[src/rtl/seg_scan_decoder.sv]
`default_nettype none
// ============================================================================
// Module      : seg_scan_decoder
// Description : Receiver for a multiplexed 4-digit 7-segment display bus.
//               Synchronises digit-select/segment lines, filters ghosting
//               during digit transitions, decodes each digit back to a hex
//               code with blank/dp/error flags, and publishes whole frames.
//               Optional macro SEGDEC_ERRCNT_EN adds the ErrCnt output.
// Revision    : 1.0 - initial release
// ============================================================================
module seg_scan_decoder #(
    parameter int STABLE_CYC     = 4,
    parameter int TIMEOUT_CYC    = 200000,
    parameter bit SEG_ACTIVE_LOW = 1'b1,
    parameter bit DIG_ACTIVE_LOW = 1'b1
) (
    input  logic        Clk,
    input  logic        Rst,
    input  logic [3:0]  SEG_D,
    input  logic [6:0]  SEG,
    input  logic        SEG_P,
    output logic [15:0] Digits,
    output logic [3:0]  Blank,
    output logic [3:0]  DP,
    output logic [3:0]  Err,
    output logic        FrameValid,
`ifdef SEGDEC_ERRCNT_EN
    output logic [7:0]  ErrCnt,
`endif
    output logic        Stale
);

    localparam int c_RUN_W = (STABLE_CYC < 2) ? 1 : $clog2(STABLE_CYC + 1);
    localparam int c_TO_W  = $clog2(TIMEOUT_CYC + 1);

    localparam logic [c_RUN_W:0]   c_STABLE  = STABLE_CYC[c_RUN_W:0];
    localparam logic [c_TO_W-1:0]  c_TIMEOUT = TIMEOUT_CYC[c_TO_W-1:0];

    // Raw idle levels, so the synchronisers come out of reset showing a gap
    localparam logic [3:0] c_DIG_IDLE = DIG_ACTIVE_LOW ? 4'hF : 4'h0;
    localparam logic [6:0] c_SEG_IDLE = SEG_ACTIVE_LOW ? 7'h7F : 7'h00;
    localparam logic       c_DP_IDLE  = SEG_ACTIVE_LOW;

    localparam logic [1:0] c_ST_WAIT  = 2'd0;
    localparam logic [1:0] c_ST_COUNT = 2'd1;
    localparam logic [1:0] c_ST_HELD  = 2'd2;

    logic [3:0]         r_dig_s1, r_dig_s2;
    logic [6:0]         r_seg_s1, r_seg_s2;
    logic               r_dp_s1, r_dp_s2;

    logic [1:0]         r_state;
    logic [c_RUN_W-1:0] r_run;
    logic [3:0]         r_prev_sel;
    logic [6:0]         r_prev_seg;
    logic               r_prev_dp;

    logic [15:0]        r_sh_code;
    logic [3:0]         r_sh_blank;
    logic [3:0]         r_sh_dp;
    logic [3:0]         r_sh_err;
    logic [3:0]         r_seen;
    logic [c_TO_W-1:0]  r_to_cnt;

    logic [3:0]         w_sel;
    logic [6:0]         w_seg;
    logic               w_dp;
    logic               w_valid;
    logic               w_same;
    logic [c_RUN_W:0]   w_run_inc;
    logic               w_capture;
    logic               w_publish;
    logic [1:0]         w_idx;
    logic [3:0]         w_code;
    logic               w_blank;
    logic               w_err;
    logic [c_TO_W-1:0]  w_to_next;

    // Two-flop synchronisers on every bus line
    always_ff @(posedge Clk or posedge Rst) begin
        if (Rst) begin
            r_dig_s1 <= c_DIG_IDLE;
            r_dig_s2 <= c_DIG_IDLE;
            r_seg_s1 <= c_SEG_IDLE;
            r_seg_s2 <= c_SEG_IDLE;
            r_dp_s1  <= c_DP_IDLE;
            r_dp_s2  <= c_DP_IDLE;
        end else begin
            r_dig_s1 <= SEG_D;
            r_dig_s2 <= r_dig_s1;
            r_seg_s1 <= SEG;
            r_seg_s2 <= r_seg_s1;
            r_dp_s1  <= SEG_P;
            r_dp_s2  <= r_dp_s1;
        end
    end

    // Normalise to active-high and qualify the sample
    always_comb begin
        w_sel     = r_dig_s2 ^ {4{DIG_ACTIVE_LOW}};
        w_seg     = r_seg_s2 ^ {7{SEG_ACTIVE_LOW}};
        w_dp      = r_dp_s2 ^ SEG_ACTIVE_LOW;
        w_valid   = (w_sel != 4'd0) && ((w_sel & (w_sel - 4'd1)) == 4'd0);
        w_same    = (w_sel == r_prev_sel) && (w_seg == r_prev_seg) && (w_dp == r_prev_dp);
        w_run_inc = {1'b0, r_run} + 1'b1;
        w_capture = w_valid &&
                    (((r_state == c_ST_WAIT) && (STABLE_CYC <= 1)) ||
                     ((r_state == c_ST_COUNT) && w_same && (w_run_inc >= c_STABLE)));
        w_publish = (r_seen == 4'hF);
        w_to_next = r_to_cnt + 1'b1;
    end

    // One-hot select to digit index
    always_comb begin
        w_idx = 2'd0;
        case (w_sel)
            4'b0010: w_idx = 2'd1;
            4'b0100: w_idx = 2'd2;
            4'b1000: w_idx = 2'd3;
            default: w_idx = 2'd0;
        endcase
    end

    // Segment pattern {G,F,E,D,C,B,A} to hex code, blank and error flags
    always_comb begin
        w_code  = 4'h0;
        w_blank = 1'b0;
        w_err   = 1'b0;
        case (w_seg)
            7'h3F: w_code = 4'h0;
            7'h06: w_code = 4'h1;
            7'h5B: w_code = 4'h2;
            7'h4F: w_code = 4'h3;
            7'h66: w_code = 4'h4;
            7'h6D: w_code = 4'h5;
            7'h7D: w_code = 4'h6;
            7'h07: w_code = 4'h7;
            7'h7F: w_code = 4'h8;
            7'h6F: w_code = 4'h9;
            7'h77: w_code = 4'hA;
            7'h7C: w_code = 4'hB;
            7'h39: w_code = 4'hC;
            7'h5E: w_code = 4'hD;
            7'h79: w_code = 4'hE;
            7'h71: w_code = 4'hF;
            7'h00: w_blank = 1'b1;
            default: w_err = 1'b1;
        endcase
    end

    // Stability filter: a digit is captured only after a run of identical samples
    always_ff @(posedge Clk or posedge Rst) begin
        if (Rst) begin
            r_state    <= c_ST_WAIT;
            r_run      <= '0;
            r_prev_sel <= 4'd0;
            r_prev_seg <= 7'd0;
            r_prev_dp  <= 1'b0;
        end else begin
            case (r_state)
                c_ST_WAIT: begin
                    if (w_valid) begin
                        r_prev_sel <= w_sel;
                        r_prev_seg <= w_seg;
                        r_prev_dp  <= w_dp;
                        r_run      <= c_RUN_W'(1);
                        r_state    <= (STABLE_CYC <= 1) ? c_ST_HELD : c_ST_COUNT;
                    end
                end
                c_ST_COUNT: begin
                    if (!w_valid) begin
                        r_state <= c_ST_WAIT;
                    end else if (w_same) begin
                        if (w_run_inc >= c_STABLE) begin
                            r_state <= c_ST_HELD;
                        end else begin
                            r_run <= w_run_inc[c_RUN_W-1:0];
                        end
                    end else begin
                        r_prev_sel <= w_sel;
                        r_prev_seg <= w_seg;
                        r_prev_dp  <= w_dp;
                        r_run      <= c_RUN_W'(1);
                    end
                end
                c_ST_HELD: begin
                    if (!w_valid) begin
                        r_state <= c_ST_WAIT;
                    end else if (!w_same) begin
                        r_prev_sel <= w_sel;
                        r_prev_seg <= w_seg;
                        r_prev_dp  <= w_dp;
                        r_run      <= c_RUN_W'(1);
                        r_state    <= c_ST_COUNT;
                    end
                end
                default: r_state <= c_ST_WAIT;
            endcase
        end
    end

    // Shadow frame: last capture per digit wins; seen restarts after a publish
    always_ff @(posedge Clk or posedge Rst) begin
        if (Rst) begin
            r_sh_code  <= 16'd0;
            r_sh_blank <= 4'hF;
            r_sh_dp    <= 4'd0;
            r_sh_err   <= 4'd0;
            r_seen     <= 4'd0;
        end else begin
            if (w_capture) begin
                r_sh_code[{w_idx, 2'b00} +: 4] <= w_code;
                r_sh_blank[w_idx]              <= w_blank;
                r_sh_dp[w_idx]                 <= w_dp;
                r_sh_err[w_idx]                <= w_err;
            end
            r_seen <= (w_publish ? 4'd0 : r_seen) | (w_capture ? w_sel : 4'd0);
        end
    end

    // Publish complete frames and track staleness; a publish overrides timeout
    always_ff @(posedge Clk or posedge Rst) begin
        if (Rst) begin
            Digits     <= 16'd0;
            Blank      <= 4'hF;
            DP         <= 4'd0;
            Err        <= 4'd0;
            FrameValid <= 1'b0;
            Stale      <= 1'b0;
            r_to_cnt   <= '0;
        end else if (w_publish) begin
            Digits     <= r_sh_code;
            Blank      <= r_sh_blank;
            DP         <= r_sh_dp;
            Err        <= r_sh_err;
            FrameValid <= 1'b1;
            Stale      <= 1'b0;
            r_to_cnt   <= '0;
        end else begin
            FrameValid <= 1'b0;
            if (r_to_cnt != c_TIMEOUT) begin
                r_to_cnt <= w_to_next;
            end
            if (w_to_next == c_TIMEOUT) begin
                Stale <= 1'b1;
            end
        end
    end

`ifdef SEGDEC_ERRCNT_EN
    logic w_ghost;
    assign w_ghost = (r_state == c_ST_COUNT) && !w_valid;

    // Saturating count of bad captures and ghost gaps
    always_ff @(posedge Clk or posedge Rst) begin
        if (Rst) begin
            ErrCnt <= 8'd0;
        end else if (((w_capture && w_err) || w_ghost) && (ErrCnt != 8'hFF)) begin
            ErrCnt <= ErrCnt + 8'd1;
        end
    end
`endif

endmodule
`default_nettype wire
[config.mk]
export PLATFORM = ihp-sg13g2
export DESIGN_NAME = seg_scan_decoder
export DESIGN_NICKNAME = d
export VERILOG_FILES = /design/src/rtl/seg_scan_decoder.sv
export SDC_FILE = /design/constraint.sdc
export NUM_CORES = 1
export LEC_CHECK = 0
export BUFFER_PORTS_ARGS = -buffer_cell sg13g2_buf_2
export CORE_UTILIZATION = 31
export DETAILED_ROUTE_END_ITERATION = 10
export GPL_TIMING_DRIVEN = 0
export RECOVER_POWER = 25
export SYNTH_ARGS = -nofsm -noshare
export SYNTH_HDL_FRONTEND = slang
export SYNTH_SLANG_ARGS = --single-unit
export TNS_END_PERCENT = 50
[constraint.sdc]
create_clock -name Clk -period 3.3 [get_ports Clk]
set_input_delay 0.33 -clock Clk [delete_from_list [all_inputs] [get_ports Clk]]
set_output_delay 0.33 -clock Clk [all_outputs]
set_load 0.03 [all_outputs]
==> results.toml, run 1 <==
[job]
cap_viol_max_count = 0

[synth]
post_synth_inst_count = 432
yosysSeqAreaShare = 0.614
post-synth-top-area-fraction = 0.614
syn_area_per_cell_um2 = 22.3
number_of_nets_produced_by_synthesis = 446
yosys_warnings = 1
area_of_the_mapped_netlist_mm2 = 0.00965
synth-main-ff-cell = "dfrbpq_1"
yosysUniqueCellTypes = 31
synth_largest_area_cell = "dfrbpq_1"
synth.top_cells.by_area = "dfrbpq_1, mux2_1, xor2_1"
number_of_storage_elements_in_the_synthesis_netlist = 121

[final_layout]
finalNetCount = 574
post_route_design_area_mm2 = 0.0118
layout.cells.non_filler = 565
area.growth.synth_to_final_pct = 22.5
diodes = 0
drive_gt1_frac = 0.200

[power]
switching_share = 0.153
share_seq_of_total_power = 0.489
cellPowerDensity_mw_per_mm2 = 352
vdd_drop_max_uv = 8030
power.leakage_nw = 1270
combinationalPowerShare = 0.031
p_clk_frac = 0.480
power.internal_mw = 3.52
power.switching_mw = 0.638
post-layout-total-power_mw = 4.16

[grt]
maximum_number_of_pins_on_one_net_before_global_route_repair = 17
grt_pass1_vias = 3733
grt-ovfl-total = 0
antenna_found_initial = 0
grt_pass1_wl_mm = 24.8
grt_util_all_layers = 0.0492

[placement]
place_hpwl_mm = 11.4
routabilityCongestion = 0.491
port_buffer_count = 43
numPlacedInstances = 509
dp_area_mm2 = 0.0103

[worst_setup_path]
worst_setup_path_startpoint = "r_seg_s2[5]"
worst-endpoint-required_ps = 3540
cp_max_fo = 8
rr_startpoint = "r_seg_s2[5]"
endpoint_kind = "flip-flop"
timing.setup.critical_path_class = "flip-flop to flip-flop"
crit_path_start_kind = "flip-flop"
cp.arrival_ps = 2220

[die]
die-width_um = 211
coreArea_mm2 = 0.0305
die-area_mm2 = 0.0447
nWellTaps = 0
initial_utilization = 0.316
dieHeight_um = 211
placement_rows = 46
io_pins = 44

[detailed_routing]
post_detailed_route_wirelength_per_cell_um = 27.8
drt-total-wl_mm = 15.7
detailedRoute.firstIterationViolations = 215
route.antenna.remaining_nets = 0
vias = 3488
drc_errors = 0
route.detailed.vias_per_inst = 6.17
firstDrtPassIters = 4

[hold_path]
hold_path.startpoint = "SEG_D[0]"
worst_hold_path_type = "primary input to flip-flop"

[sta]
worst_clock_skew_ps = 7.72
maxSlewViolCount = 0
final.period_utilization = 0.598
timing.slew.headroom = 0.835
max_fanout_violation_count = 1
worstMarginPinSlew_ps = 414
finalWorstPathRequiredPeriod_ps = 1970
timing.fmax_mhz = 507
holdWs_ps = 72.7
rsz0062_at_grt = "false"
setup_viol = 0
hold_violations = 0

[clock_tree]
number_of_hold_buffers_added_after_cts = 0
clock_latency_ps = 370
tritoncts.num_buffers = 49
worst_setup_hold_path_clk_slew_ps = 20
postCtsSetupRepairBufs = 0
cts_resized = 0
cts-htree-levels = 5
clk_root_buffer_cell = "buf_8"
numClockSinks = 121
cts_max_path_buffers = 3
tritoncts = "built"

[run_status]
outcome = "finished, violations left"
violations = "fanout limit"
[worst max-delay path, cell delays in order (launching register included)]
cell      delay (ps)
dfrbpq_1         210
buf_16            90
buf_1            160
xor2_1           120
nor4_2           190
nand3_1          210
nand2b_1         130
a21o_1           170
buf_4            120
buf_1            230
mux2_1           220
[power groups by stage]
stage	combinational, mW	sequential (mW)	clock (mW)
floorplan	0.0953	2.06	0
global placement	0.117	2.06	0
detailed placement	0.130	2.05	0
CTS	0.131	2.04	2.02
global route	0.143	2.04	2.11
finish	0.129	2.04	2.00
[through the flow]
stage / util / setup slack [ps] / setup TNS (ps)
after floorplan: - / 690 / 0
after global placement: 0.329 / -52.5 / -2610
after detailed placement: 0.337 / 1320 / 0
after CTS: 0.387 / 1300 / 0
after global routing: 0.387 / 1180 / 0
final: 0.387 / 1330 / 0
[final timing paths]
| check | endpoint | slack, ps | cells after the start |
|---|---|---|---|
| setup / recovery | r_prev_seg[4] | 1330 | 10 |
| min in group asynchronous | r_to_cnt[9] | 400 | 3 |
| hold reg to reg | r_seg_s2[5] | 190 | 0 |
| setup reg to reg | r_prev_seg[4] | 1330 | 10 |
| max in group asynchronous | r_run[2] | 2210 | 6 |
| hold / removal | r_dig_s1[0] | 70 | 2 |
[routing by layer]
layer	global-route usage	routed length (µm)
Metal2	0.121	8060
Metal3	0.0795	7130
Metal4	0.000991	520
Metal5	0	1
[cell usage after synthesis, types with 2 or more instances]
library cell and number:
nand3_1 12, buf_8 6, a21oi_1 8, nand3b_1 4, or2_1 2, xnor2_1 10, nand2_1 18, buf_16 2
a21o_1 9, nor4_2 6, nor2_1 31, nand4_1 8, buf_2 4, inv_1 30, buf_1 13, and2_1 6
nand2b_1 13, buf_4 3, xor2_1 20, nor4_1 6, a22oi_1 3, nor2b_1 3, o21ai_1 19, nor3_1 4
dfrbpq_1 121, mux2_1 66
[cells in the final DEF (no fill, tap or decap), drive strengths merged]
| cell type | count |
|---|---|
| nor4 | 12 |
| nand3 | 12 |
| nor2 | 31 |
| and4 | 1 |
| dfrbpq | 121 |
| a22oi | 3 |
| nand2b | 13 |
| nor2b | 3 |
| or4 | 1 |
| or3 | 2 |
| xor2 | 20 |
| xnor2 | 10 |
| nand2 | 18 |
| or2 | 2 |
| inv | 37 |
| and2 | 6 |
| buf | 154 |
| o21ai | 19 |
| a21o | 9 |
| nand3b | 4 |
| nand4 | 8 |
| mux2 | 66 |
| a21oi | 8 |
| nor3 | 5 |
[area by class of cell]
cell class	count	area (µm²)
clock buffers	49	1500
inverters	30	163
fillers	1816	18700
clock inverters	7	38.1
plain buffers	28	406
multi-input cells	253	3150
repair buffers	77	633
flip-flops and latches	121	5930
[kinds of logic after synthesis]
kind of cell / Yosys count / share of synthesized area
AO/OA/AOI/OAI: 39 / 0.0406
XOR/XNOR: 30 / 0.0451
buffers and inverters: 58 / 0.0591
flip-flops: 121 / 0.614
multiplexers: 66 / 0.124
AND/OR/NAND/NOR: 118 / 0.117
[state kept, by name, summed over array words and instances, names as in the netlist, 4 cells and up]
name and count:
Digits 16, r_seen 4, r_sh_dp 4, DP 4
r_to_cnt 18, r_dig_s1 4, Err 4, r_seg_s1 7
r_sh_blank 4, r_prev_seg 7, r_prev_sel 4, r_sh_err 4
r_dig_s2 4, r_seg_s2 7, Blank 4, r_sh_code 16
No activity file was read; power rests on OpenSTA's default activity.
==> run 2, diff against run 1 <==
clock period = 1.9 ns   (was 3.3 ns; I/O delays follow)
==> run 2 against run 1 <==
Core utilization up 0.75 points. Via count down 0.52%. Largest cell class unchanged. Global-route usage down 0.059 points. Sequential share of layout area down 0.96 points. Count of clock-buffer cells in the layout unchanged. Highest routed layer is now Metal4. First-iteration DRC count down 36%. The flow still finishes with violations (fanout limit). Largest power group unchanged.
==> results.toml, run 2 (synthesized netlist as in run 1, its figures left out) <==
[run_status]
outcome = "finished, violations left"
violations = "fanout limit"

[sta]
finalWorstPathRequiredPeriod_ps = 1780
max_fanout_violation_count = 1
worst_clock_skew_ps = 7.13
timing.setup.tns_ps = 0
final.setup.worst_slack_ps = 123
holdWs_ps = 189
timing.fmax_mhz = 563
setup_viol = 0
worstMarginPinSlew_ps = 332
final.period_utilization = 0.935
rsz0062_at_grt = "false"
maxSlewViolCount = 0
hold_violations = 0
timing.slew.headroom = 0.867

[die]
die-width_um = 211
die-area_mm2 = 0.0447
io_pins = 44
initial_utilization = 0.316
dieHeight_um = 211
coreArea_mm2 = 0.0305
nWellTaps = 0
placement_rows = 46

[clock_tree]
tritoncts.num_buffers = 49
clk_root_buffer_cell = "buf_8"
worst_setup_hold_path_clk_slew_ps = 20
cts-htree-levels = 5
clock_latency_ps = 360
numClockSinks = 121
tritoncts = "built"
cts_max_path_buffers = 3

[detailed_routing]
route.antenna.remaining_nets = 0
drc_errors = 0
detailedRoute.firstIterationViolations = 138
post_detailed_route_wirelength_per_cell_um = 26.9
route.detailed.vias_per_inst = 5.99
route.metal3.wl_mm = 7.08
metal4_routed_wl_um = 343
wl_metal2_mm = 8.15
vias = 3470
drt-total-wl_mm = 15.6
firstDrtPassIters = 4

[final_layout]
multi_input_gate_area_in_the_final_layout_mm2 = 0.00316
largest_registers = "r_to_cnt (18), Digits (16), r_sh_code (16)"
final_core_utilization = 0.395
largest_reg_flops = 18
top_register_by_number_of_flip_flops = "r_to_cnt"
register_area_mm2 = 0.00593
layout_commonest_cell = "dfrbpq_1"
drive_gt1_frac = 0.206
highest_count_cells_in_the_layout_ignoring_fill_and_taps = "dfrbpq_1, mux2_1, buf_2"
finalNetCount = 588
area.growth.synth_to_final_pct = 24.9
num-fill-cells = 1798
diodes = 0

[worst_setup_path]
cpPeakStageDelay_ps = 210
cp.buffers_inverters = 4
crit_chain = "buf_16 -> buf_2 -> xor2_1 -> nor4_2 -> nand3_1 -> buf_1 -> or3_2 -> nor4_2 -> buf_8 -> mux2_1"
worst-endpoint-required_ps = 2140
cp_max_fo = 8
cp.arrival_ps = 2010
most_repeated_library_cell_on_the_critical_path = "nor4_2"
timing.setup.critical_path_class = "flip-flop to flip-flop"
critical_path.top_delay_family = "simple AND/OR/NAND/NOR gates"
crit_path_start_kind = "flip-flop"
endpoint_kind = "flip-flop"
crit_slowest_cell = "or3_2"

[power]
post-layout-total-power_mw = 7.24
cellPowerDensity_mw_per_mm2 = 601
power.leakage_nw = 1260
vdd_drop_max_uv = 5180

[placement]
routabilityCongestion = 0.498
place_hpwl_mm = 11.4
port_buffer_count = 43
dp_slack_ps = -78.5

[grt]
grt_pass1_vias = 3774
grt_pass1_wl_mm = 25.0
maximum_number_of_pins_on_one_net_before_global_route_repair = 17
grt_util_all_layers = 0.0486
grt-ovfl-total = 0
antenna_found_initial = 0

[job]
cap_viol_max_count = 0

[hold_path]
worst_hold_path_type = "flip-flop to flip-flop"
[run 2: timing repair]
item	4_1_cts	5_1_grt
hold buffers	12	0
pin swaps	1	2
gates resized for setup	1	3
endpoints found under the setup margin	8	24
hold endpoints to repair	12	0
setup buffers	1	1
[run 2: worst paths after layout]
kind / from / end / slack [ps] / cells past startpoint
hold reg to reg: r_dig_s1[0] / r_dig_s2[0] / 190 / 0
setup reg to reg: r_seg_s2[4] / r_sh_code[5] / 120 / 10
setup / recovery: r_seg_s2[4] / r_sh_code[5] / 120 / 10
max in group asynchronous: Rst / Blank[2] / 920 / 6
min in group asynchronous: Rst / r_state[1] / 220 / 3
hold / removal: r_dig_s1[0] / r_dig_s2[0] / 190 / 0
[run 2: layer usage]
layer / vias to the layer above / share of wire / global-route usage
Metal5: - / 0 / 0
Metal4: 0 / 0.022 / 0.00218
Metal3: 56 / 0.45 / 0.0798
Metal2: 1559 / 0.52 / 0.117
Metal1: 1855 / - / -
[run 2: final cells by class]
class,count,share of cell area
clock buffers,49,0.125
flip-flops and latches,121,0.492
inverters,30,0.0135
clock inverters,7,0.00316
multi-input cells,253,0.262
repair buffers,91,0.0708
plain buffers,28,0.0337
[run 2: per-stage QoR]
| stage | area [µm²] | instances |
|---|---|---|
| 2_1_floorplan | 9650 | 432 |
| 3_3_place_gp | 10000 | 475 |
| 6_report | 12100 | 579 |
| 5_1_grt | 12100 | 579 |
| 3_5_place_dp | 10300 | 509 |
| 4_1_cts | 12000 | 578 |
[run 2: report_power, final]
part	internal [mW]	switching, mW
clock	2.50	0.963
combinational	0.122	0.120
sequential	3.51	0.0277
==> run 3, diff against run 2 <==
CELL_PAD_IN_SITES_DETAIL_PLACEMENT = 2   (was unset)
CELL_PAD_IN_SITES_GLOBAL_PLACEMENT = 2   (was unset)
PLACE_DENSITY_LB_ADDON = 0.1   (was unset)
==> run 3 against run 2 <==
The run still ends with fanout limit unresolved. Core utilization barely moved. Via count rose by 2.2%. Design area is essentially flat. Wire length rose by 13%. Sequential share of layout area is essentially flat. Worst hold slack improved by 1.2 ps. Largest cell class unchanged. Setup slack better by 36 ps. Combinational power up 3%. Sequential power is essentially flat. Total power up 0.68%. First-iteration DRC count fell by 22%. Clock power rose by 1%.
==> results.toml, run 3 (synthesized netlist as in run 1, its figures left out) <==
[hold_path]
hold_path.startpoint = "r_seg_s1[6]"
worst_hold_path_type = "flip-flop to flip-flop"

[clock_tree]
worst_setup_hold_path_clk_slew_ps = 20
cts_max_path_buffers = 3
clk_root_buffer_cell = "buf_8"
clock_latency_ps = 370
tritoncts.num_buffers = 49
numClockSinks = 121
cts-htree-levels = 5
tritoncts = "built"

[final_layout]
finalNetCount = 589
post_route_design_area_mm2 = 0.0121
layout.cells.non_filler = 580
diodes = 0
highest_count_cells_in_the_layout_ignoring_fill_and_taps = "dfrbpq_1, mux2_1, buf_2"
drive_gt1_frac = 0.203
largest_registers = "r_to_cnt (18), Digits (16), r_sh_code (16)"
largest_reg_flops = 18
top_register_by_number_of_flip_flops = "r_to_cnt"
area.growth.synth_to_final_pct = 25.0
layout_commonest_cell = "dfrbpq_1"

[sta]
worstMarginPinSlew_ps = 421
worst_clock_skew_ps = 11.6
timing.slew.headroom = 0.832
hold_violations = 0
final.period_utilization = 0.917
setup_viol = 0
max_fanout_violation_count = 1
holdWs_ps = 190
finalWorstPathRequiredPeriod_ps = 1740
timing.fmax_mhz = 574
final.setup.worst_slack_ps = 159
maxSlewViolCount = 0
rsz0062_at_grt = "false"

[worst_setup_path]
worstSetupEndpoint = "r_sh_code[9]"
ff2ff_path_depth = 10
crit_path_start_kind = "flip-flop"
rr_endpoint = "r_sh_code[9]"
rr_startpoint = "r_seg_s2[4]"
endpoint_kind = "flip-flop"
timing.setup.critical_path_class = "flip-flop to flip-flop"
worst_setup_path_startpoint = "r_seg_s2[4]"
cp_max_fo = 8
cp.arrival_ps = 1990
ff2ff_setup_slack_ps = 160
worst-endpoint-required_ps = 2140

[grt]
grt_pass1_vias = 4157
maximum_number_of_pins_on_one_net_before_global_route_repair = 17
grt_pass1_wl_mm = 28.0
grt_util_all_layers = 0.0554
grt-ovfl-total = 0
antenna_found_initial = 0

[detailed_routing]
drc_errors = 0
vias = 3547
drt-total-wl_mm = 17.7
detailedRoute.firstIterationViolations = 108
firstDrtPassIters = 4
route.antenna.remaining_nets = 0
route.detailed.vias_per_inst = 6.12
post_detailed_route_wirelength_per_cell_um = 30.4

[run_status]
violations = "fanout limit"
outcome = "finished, violations left"

[die]
coreArea_mm2 = 0.0305
initial_utilization = 0.316
io_pins = 44
placement_rows = 46
die-area_mm2 = 0.0447
nWellTaps = 0
dieHeight_um = 211
die-width_um = 211

[placement]
numPlacedInstances = 508
port_buffer_count = 43
routabilityCongestion = 0.478
dp_area_mm2 = 0.0103
dp_slack_ps = -139
place_hpwl_mm = 12.7

[power]
cellPowerDensity_mw_per_mm2 = 604
post-layout-total-power_mw = 7.29
vdd_drop_max_uv = 5810
power.leakage_nw = 1240

[job]
cap_viol_max_count = 0
-- run 3: cell types whose count changed in the layout (fill, tap and decap cells not counted) --
cell	before	now
buf_1	46	48
buf_2	50	49
-- run 3: layout make-up --
| cell class | instances | area, µm² |
|---|---|---|
| inverter | 30 | 163 |
| timing repair buffer | 92 | 858 |
| clock buffer | 49 | 1500 |
| multi-input combinational | 253 | 3160 |
| fill | 1922 | 18500 |
| clock inverter | 7 | 38.1 |
| sequential | 121 | 5930 |
| buffer | 28 | 406 |
-- run 3: critical path: stages (launching register included) --
cell      delay [ps]
dfrbpq_1         210
buf_16            90
buf_2            130
xor2_1           110
nor4_2           180
nand3_1          120
buf_1            100
or3_2            220
nor4_2           160
buf_8            130
mux2_1           160
-- run 3: through the flow --
step                utilization  setup TNS (ps)
global route              0.395               0
global placement          0.329           -6630
finish                    0.395               0
CTS                       0.394               0
floorplan                     -               0
detailed placement        0.336           -1070
-- run 3: report_power, final --
part / switching [mW] / internal [mW]
clock: 1.00 / 2.50
combinational: 0.128 / 0.121
sequential: 0.0278 / 3.51
-- run 3: how the worst min path moves through the flow --
stage | slack (ps) | cells after the start | to
3_5_place_dp | 190 | 0 | r_dig_s2[3]
4_1_cts | 190 | 0 | r_dig_s2[0]
5_1_grt | 190 | 0 | r_dig_s2[3]
6_report | 190 | 0 | r_seg_s2[6]
3_3_place_gp | 180 | 0 | r_seg_s2[1]
2_1_floorplan | 180 | 0 | r_dig_s2[0]
-- run 3: layer usage --
layer   track usage  part of all wire  up-vias  wire length, µm
Metal5            0                 0        -                0
Metal4            0            0.0039        0               69
Metal3       0.0992              0.49       18             8680
Metal2        0.124              0.50     1674             8910
Metal1            -                 -     1855                -
-- run 3: what timing repair did --
item	4_1_cts	5_1_grt
gates resized for setup	2	2
endpoints found under the hold margin	12	0
setup buffers	2	2
hold buffers	12	0
pin swaps	1	3
setup endpoints to repair	9	30
